### src/rtl/legv8_pkg.sv
// legv8_pkg: shared opcodes, ALU_OP encodings, FSM states and instruction classes
package legv8_pkg;

    localparam logic [10:0] OP_ADD  = 11'b10001011000;
    localparam logic [10:0] OP_SUB  = 11'b11001011000;
    localparam logic [10:0] OP_AND  = 11'b10001010000;
    localparam logic [10:0] OP_ORR  = 11'b10101010000;
    localparam logic [10:0] OP_LDUR = 11'd1986;
    localparam logic [10:0] OP_STUR = 11'd1984;
    localparam logic [7:0]  OP_CBZ  = 8'd180;
    localparam logic [5:0]  OP_B    = 6'd5;

    localparam logic [1:0] ALU_ADD   = 2'b00;
    localparam logic [1:0] ALU_PASSB = 2'b01;
    localparam logic [1:0] ALU_FUNCT = 2'b10;

    typedef enum logic [2:0] {
        S_FETCH  = 3'd0,
        S_DECODE = 3'd1,
        S_EXEC   = 3'd2,
        S_MEM    = 3'd3,
        S_WB     = 3'd4,
        S_ERROR  = 3'd7
    } state_t;

    typedef enum logic [2:0] {
        CLS_R, CLS_LD, CLS_ST, CLS_CBZ, CLS_B, CLS_ILL
    } instr_class_t;

endpackage

### src/rtl/legv8_instr_classify.sv
// legv8_instr_classify: combinational instruction-class decode of the latched IR
// ports: ir (latched instruction word) -> cls (instruction class, first match wins)
module legv8_instr_classify
    import legv8_pkg::*;
(
    input  logic [31:0]  ir,
    output instr_class_t cls
);

    logic [10:0] op;

    assign op = ir[31:21];

    // CBZ and B are checked first because their short opcode fields overlap the 11-bit space
    always_comb
        cls = (ir[31:24] == OP_CBZ) ? CLS_CBZ :
              (ir[31:26] == OP_B)   ? CLS_B   :
              (op == OP_ADD || op == OP_SUB || op == OP_AND || op == OP_ORR) ? CLS_R :
              (op == OP_LDUR) ? CLS_LD :
              (op == OP_STUR) ? CLS_ST : CLS_ILL;

endmodule

### src/rtl/legv8_multicycle_ctrl.sv
// legv8_multicycle_ctrl: multi-cycle LEGv8 control FSM with memory handshakes and ack timeout
// ports: clk/rst (async high); imem_rdata/imem_ack -> imem_req; dmem_ack -> dmem_req; alu_zero (CBZ test);
//        ir_write, pc_write, pc_src and datapath controls reg2loc..uncond_branch, alu_op;
//        state_o (debug); sticky illegal and timeout flags
module legv8_multicycle_ctrl
    import legv8_pkg::*;
#(
    parameter int TIMEOUT = 255,
    parameter int CW      = 8
) (
    input  logic        clk,
    input  logic        rst,
    input  logic [31:0] imem_rdata,
    input  logic        imem_ack,
    output logic        imem_req,
    input  logic        dmem_ack,
    output logic        dmem_req,
    input  logic        alu_zero,
    output logic        ir_write,
    output logic        pc_write,
    output logic        pc_src,
    output logic        reg2loc,
    output logic        alu_src,
    output logic        mem2reg,
    output logic        reg_write,
    output logic        mem_read,
    output logic        mem_write,
    output logic        branch,
    output logic        uncond_branch,
    output logic [1:0]  alu_op,
    output logic [2:0]  state_o,
    output logic        illegal,
    output logic        timeout
);

    localparam logic [CW-1:0] LIMIT = CW'(TIMEOUT > 0 ? TIMEOUT - 1 : 0);

    state_t       state, next;
    instr_class_t cls;
    logic [31:0]  ir;
    logic [CW-1:0] cnt;
    logic req, ack, expire, is_ld, is_st, is_cbz, is_b, reg_b;

    legv8_instr_classify u_classify (
        .ir  (ir),
        .cls (cls)
    );

    assign is_ld   = cls == CLS_LD;
    assign is_st   = cls == CLS_ST;
    assign is_cbz  = cls == CLS_CBZ;
    assign is_b    = cls == CLS_B;
    assign reg_b   = is_cbz | is_st;
    assign req     = state == S_FETCH || state == S_MEM;
    assign ack     = state == S_FETCH ? imem_ack : dmem_ack;
    // the final allowed wait cycle expires only if the ack is still low in it
    assign expire  = TIMEOUT != 0 && req && !ack && cnt == LIMIT;
    assign state_o = state;

    always_ff @(posedge clk or posedge rst)
        if (rst) begin
            state   <= S_FETCH;
            ir      <= '0;
            cnt     <= '0;
            illegal <= 1'b0;
            timeout <= 1'b0;
        end else begin
            state   <= next;
            ir      <= (state == S_FETCH && imem_ack) ? imem_rdata : ir;
            cnt     <= (next != state) ? '0 : (req && !ack && cnt != '1) ? cnt + 1'b1 : cnt;
            illegal <= illegal | (state == S_DECODE && cls == CLS_ILL);
            timeout <= timeout | expire;
        end

    always_comb begin
        next          = state;
        imem_req      = 1'b0;
        dmem_req      = 1'b0;
        ir_write      = 1'b0;
        pc_write      = 1'b0;
        pc_src        = 1'b0;
        reg2loc       = 1'b0;
        alu_src       = 1'b0;
        mem2reg       = 1'b0;
        reg_write     = 1'b0;
        mem_read      = 1'b0;
        mem_write     = 1'b0;
        branch        = 1'b0;
        uncond_branch = 1'b0;
        alu_op        = ALU_ADD;
        case (state)
            S_FETCH: begin
                imem_req = 1'b1;
                ir_write = imem_ack;
                next     = imem_ack ? S_DECODE : expire ? S_ERROR : S_FETCH;
            end
            S_DECODE: begin
                reg2loc = reg_b;
                next    = cls == CLS_ILL ? S_ERROR : S_EXEC;
            end
            S_EXEC: begin
                reg2loc       = reg_b;
                alu_src       = is_ld | is_st;
                alu_op        = cls == CLS_R ? ALU_FUNCT : is_cbz ? ALU_PASSB : ALU_ADD;
                branch        = is_cbz;
                uncond_branch = is_b;
                pc_write      = is_cbz | is_b;
                pc_src        = is_cbz ? alu_zero : is_b;
                next          = cls == CLS_R ? S_WB : (is_ld | is_st) ? S_MEM : S_FETCH;
            end
            S_MEM: begin
                dmem_req  = 1'b1;
                reg2loc   = is_st;
                alu_src   = 1'b1;
                mem_read  = is_ld;
                mem_write = is_st;
                pc_write  = is_st & dmem_ack;
                next      = dmem_ack ? (is_ld ? S_WB : S_FETCH) : expire ? S_ERROR : S_MEM;
            end
            S_WB: begin
                reg_write = 1'b1;
                mem2reg   = is_ld;
                pc_write  = 1'b1;
                next      = S_FETCH;
            end
            default: next = S_ERROR;
        endcase
    end

endmodule

### config.mk
export PLATFORM = asap7
export DESIGN_NAME = legv8_multicycle_ctrl
export DESIGN_NICKNAME = d
export VERILOG_FILES = /design/src/rtl/legv8_pkg.sv /design/src/rtl/legv8_instr_classify.sv /design/src/rtl/legv8_multicycle_ctrl.sv
export SDC_FILE = /design/constraint.sdc
export NUM_CORES = 1
export LEC_CHECK = 0
export ABC_AREA = 0
export BUFFER_PORTS_ARGS = -buffer_cell BUFx2_ASAP7_75t_R
export CORE_ASPECT_RATIO = 1.2
export CORE_MARGIN = 1.2
export CORE_UTILIZATION = 51
export CORNER = BC
export CTS_CLUSTER_SIZE = 30
export DETAILED_ROUTE_END_ITERATION = 10
export PLACE_DENSITY = 0.9
export SYNTH_ARGS = -nofsm -noshare
export SYNTH_HDL_FRONTEND = slang
export SYNTH_HIERARCHICAL = 1
export SYNTH_MINIMUM_KEEP_SIZE = 0
export SYNTH_SLANG_ARGS = --single-unit
### constraint.sdc
# times in ps, capacitances in fF
create_clock -name clk -period 320 [get_ports clk]
set_input_delay 16 -clock clk [delete_from_list [all_inputs] [get_ports clk]]
set_output_delay 16 -clock clk [all_outputs]
set_load 3 [all_outputs]
==> out/qor.yml, run 1 <==
route:
  drt_iter0_drc: 22
  firstDrtPassIters: 3
  vias: 1819
  wl_um: 434
  viasPerCell: 5.93
  drtAntennaViolNets: 0
  drc: 0
  drt-wirelength-per-cell_um: 1.41
grt:
  grt_pass1_wl_um: 726
  grt_pass1_vias: 1706
  grt-ovfl-total: 0
  grtUsageTotal_pct: 6.25
  grt_max_degree: 25
yosys:
  syn_avg_cell_area_um2: 0.132
  ys_warn_count: 33
  synthesis.area_um2: 24.1
  synthCells: 183
cells_and_area:
  final_area_um2: 30.2
  utilization_pct: 66.7
  nets: 291
  areaGrowthSynthToFinish_pct: 25.2
  regArea_um2: 9.10
  diodes: 0
  multi_input_area_um2: 12.0
  drive_gt1_share_pct: 47.4
  num-fill-cells: 239
timing:
  hold_viol_final: 0
  worst_pin_slew_ps: 144
  finalSetupViolCount: 0
  fin_crit_ps: 314
  skew_ps: 3.77
  fmax_mhz: 3190
  slew_violations: 0
  hold_slack_ps: 2.79
  max_slew_margin_pct: 55.0
  fin_ws_ps: 6.32
  period_share_pct: 98.0
critical_path:
  slowest_delay_ps: 46
  cp.arrival_ps: 338
  cp_num_buf_inv: 2
  crit_path_end_kind: "register"
  cp-start-kind: "register"
  required_ps: 344
  crit_chain: "INVx2 > INVx2 > OR4x1 > OR5x1 > OA211x2 > XNOR2x1 > OR5x1 > OA211x2 > AOI21x1 > OA22x2 > AND4x2"
  worstPathMaxFanout: 8
  crit_slowest_cell: "DFFASRHQNx1"
  critical_path_class: "register to register"
  critPathTopFamily: "simple AND/OR/NAND/NOR gates"
clocking:
  clk_latency_ps: 36
  cts-htree-levels: 1
  cts_root_buffer: "BUFx2"
  clockBufferDepth: 2
  clock_sinks: 24
  path_clk_slew_ps: 29
  cts_tree: "done"
  cts_buffers: 3
worst_hold_path:
  min_path_type: "input pin to register"
power:
  leakage_nw: 17.6
  p_total_uw: 366
  ir_drop_v: 0.00272
  pwr_density_cell_mw_per_mm2: 12100
floorplan:
  top_level_ports: 57
  die-area_um2: 86.2
  core_um2: 45.3
  die_w_um: 8.68
  initial_core_util_pct: 53.3
  rows: 27
  die_h_um: 9.93
job:
  cap_viol_max_count: 0
placed_design:
  portBuffers: 35
  place_worst_setup_slack_ps: 4.90
  place_area_um2: 28.3
  gp_congestion: 0.508
  hpwlAfterDp_um: 337
outcome:
  outcome: "finished, final reports clean"
[final timing paths]
path	start	to	slack [ps]	cells after the start
worst min-delay path	imem_rdata[28]	ir[28]	3	3
worst max register to register	ir[27]	cnt[4]	6	11
min in group asynchronous	rst	cnt[7]	11	2
worst max-delay path	ir[27]	cnt[4]	6	11
max in group asynchronous	rst	illegal	285	2
worst min register to register	illegal	illegal	46	2
[metrics by stage]
step	TNS, ps	std cells
floorplan	0	206
global route	-0.0498	307
global placement	0	286
detailed placement	0	286
CTS	0	304
finish	0	307
[worst min-delay path, delay by kind of cell]
kind	cells	cell delay, ps
buffers and inverters	2	22
AOI/OAI and AO/OA	1	15
[timing repair]
item,4_1_cts,5_1_grt
pin swaps,2,5
gates cloned,0,0
endpoints found under the hold margin,11,0
setup buffers,3,3
gates resized for setup,4,5
setup endpoints to repair,3,9
hold buffers,11,0
[layout by cell type (no fill, tap or decap), types with 2 or more instances in the layout]
cell type / n
OR5x1: 3
XOR2x2: 3
OR2x4: 2
TIEHIx1: 24
AO21x1: 16
BUFx2: 48
OR3x2: 2
NAND2x1: 6
AND3x2: 6
NOR2x1: 4
BUFx3: 11
INVx1: 21
OA211x2: 2
AND3x1: 10
AOI21x1: 3
OR3x1: 8
AO31x2: 2
OR4x1: 5
OR2x2: 2
OA21x2: 14
AND2x2: 4
INVx2: 9
NAND2x2: 2
DFFASRHQNx1: 24
OAI21x1: 4
AND4x2: 4
[area by class of cell]
| cell class | instances | share of cell area, % |
|---|---|---|
| multi-input combinational | 112 | 39.8 |
| sequential | 24 | 30.1 |
| timing repair buffer | 57 | 14.5 |
| inverter | 32 | 5.50 |
| tap | 54 | 5.21 |
| tie | 24 | 3.48 |
| clock buffer | 4 | 1.30 |
[power breakdown]
| part | switching, mW | internal (mW) | total [mW] | leakage (nW) |
|---|---|---|---|---|
| Combinational | 0.0861 | 0.0865 | 0.173 | 14.8 |
| Clock | 0.0334 | 0.0269 | 0.0603 | 0.283 |
| Sequential | 0.0178 | 0.116 | 0.133 | 2.55 |
| Total | 0.137 | 0.229 | 0.366 | 17.6 |
[registers in the layout, indices dropped and copies added, names as in the netlist]
| name | flops |
|---|---|
| timeout | 1 |
| cnt | 8 |
| illegal | 1 |
| ir | 11 |
| state_o | 3 |
[metal layers]
layer	global-route usage (%)	routed length, um	vias to the layer above
M7	0	0	-
M6	0	0	0
M5	2.36	16	0
M4	1.37	34	15
M3	13.1	217	97
M2	13.5	167	980
M1	-	-	727
No activity file was read; power rests on OpenSTA's default activity.
==> inputs of run 2 (changes only) <==
--- a/config.mk
+++ b/config.mk
@@ -11,6 +11,7 @@
 export CORE_MARGIN = 1.2
 export CORE_UTILIZATION = 51
 export CORNER = BC
+export CTS_BUF_LIST = BUFx8_ASAP7_75t_R BUFx16f_ASAP7_75t_R
 export CTS_CLUSTER_SIZE = 30
 export DETAILED_ROUTE_END_ITERATION = 10
 export PLACE_DENSITY = 0.9
==> out/qor.yml, run 2 (synthesis results as in run 1) <==
critical_path:
  critical_path_class: "register to output port"
  cp.arrival_ps: 295
  required_ps: 304
  worstPathMaxFanout: 4
  crit_chain: "INVx2 > INVx2 > OR4x1 > OR5x1 > BUFx3 > NAND2x1 > INVx1 > AND3x1 > AND2x2 > AO21x1 > OR3x1 > BUFx2"
  crit_slowest_cell: "DFFASRHQNx1"
  crit_top_cell: "INVx2"
  cp-start-kind: "register"
  crit_path_end_kind: "output port"
  critPathTopFamily: "simple AND/OR/NAND/NOR gates"
  cp_num_buf_inv: 5
  slowest_delay_ps: 43
cells_and_area:
  nets: 290
  drive_gt1_share_pct: 46.4
  final_area_um2: 30.4
  diodes: 0
  largest_reg_flops: 11
  areaGrowthSynthToFinish_pct: 25.9
  utilization_pct: 67.1
  layout_common_cells: "46 x BUFx2, 24 x DFFASRHQNx1, 24 x TIEHIx1"
  final_common_cell: "BUFx2"
  regMostFlops: "ir"
floorplan:
  die_w_um: 8.68
  initial_core_util_pct: 53.3
  top_level_ports: 57
  core_um2: 45.3
  die_h_um: 9.93
  die-area_um2: 86.2
  rows: 27
timing:
  fmax_mhz: 3220
  hold_slack_ps: 6.43
  finalSetupViolCount: 0
  period_share_pct: 97.0
  rsz0062_at_grt: "false"
  fin_setup_tns_ps: 0
  fin_crit_ps: 311
  worst_pin_slew_ps: 145
  slew_violations: 0
  max_slew_margin_pct: 54.7
  hold_viol_final: 0
  skew_ps: 2.39
route:
  wl_um: 438
  drt_iter0_drc: 35
  drc: 0
  drtAntennaViolNets: 0
  drt-wirelength-per-cell_um: 1.43
  viasPerCell: 5.96
  vias: 1824
  firstDrtPassIters: 4
grt:
  grt-ovfl-total: 0
  grt_pass1_vias: 1716
  grt_pass1_wl_um: 744
  grt_max_degree: 25
  grtUsageTotal_pct: 6.43
job:
  cap_viol_max_count: 0
power:
  pwr_density_cell_mw_per_mm2: 13000
  leakage_nw: 17.6
  ir_drop_v: 0.00331
  p_total_uw: 396
clocking:
  cts_tree: "done"
  cts_buffers: 3
  path_clk_slew_ps: 14
  clk_latency_ps: 36
  clockBufferDepth: 2
  clock_sinks: 24
  cts_root_buffer: "BUFx8"
  cts-htree-levels: 1
placed_design:
  portBuffers: 35
  place_area_um2: 28.3
  gp_congestion: 0.508
  hpwlAfterDp_um: 337
outcome:
  outcome: "finished, final reports clean"
worst_hold_path:
  min_path_type: "input pin to register"
-- run 2: area by class of cell --
class	count	area [um2]
Inverter	32	1.63
Fill cell	234	14.9
Timing Repair Buffer	56	4.29
Sequential cell	24	9.10
Tie cell	24	1.05
Tap cell	54	1.57
Clock buffer	4	0.700
Multi-Input combinational cell	112	12.0
-- run 2: final timing paths --
path | depth (start not counted) | startpoint | slack (ps) | end
worst max register to register | 11 | ir[29] | 10 | cnt[4]
worst min-delay path | 3 | imem_rdata[28] | 6 | ir[28]
worst max-delay path | 12 | ir[31] | 9 | pc_write
min in group asynchronous | 2 | rst | 16 | cnt[7]
worst min register to register | 2 | illegal | 46 | illegal
max in group asynchronous | 2 | rst | 282 | ir[25]
-- run 2: what timing repair did --
| item | in CTS | in global routing |
|---|---|---|
| setup buffers | 2 | 3 |
| endpoints found under the setup margin | 1 | 8 |
| endpoints found under the hold margin | 11 | 0 |
| resized for setup | 3 | 3 |
| hold buffers | 11 | 0 |
| pin swaps | 2 | 2 |
-- run 2: report_power, final --
group | internal (mW) | total (mW) | leakage, nW | switching, mW
registers | 0.116 | 0.134 | 2.55 | 0.0179
clock network | 0.0566 | 0.0913 | 0.609 | 0.0347
logic | 0.0842 | 0.170 | 14.5 | 0.0858
total | 0.257 | 0.396 | 17.6 | 0.138
-- run 2: routing by layer --
layer  GRT usage (%)  vias to the layer above  wire, um
M5              2.21                        0        14
M3              13.9                       99       222
M6                 0                        0         0
M4              1.46                       14        35
M1                 -                      725         -
M2              13.5                      986       165
M7                 0                        -         0
-- run 2: stage by stage --
stage                     worst slack, ps  std cells
final                                9.47        306
after global routing                0.608        306
after CTS                            2.86        303
after detailed placement             4.90        286
after global placement               7.42        286
after floorplan                      5.01        206
-- run 2: worst register-to-register path, stage delays in order (launching register included) --
cell	delay, ps
DFFASRHQNx1	43
INVx2	11
INVx2	7
OR4x1	29
OR5x1	33
OA211x2	34
XNOR2x1	17
OR5x1	30
OA211x2	31
AOI21x1	10
OA22x2	26
AND4x2	28
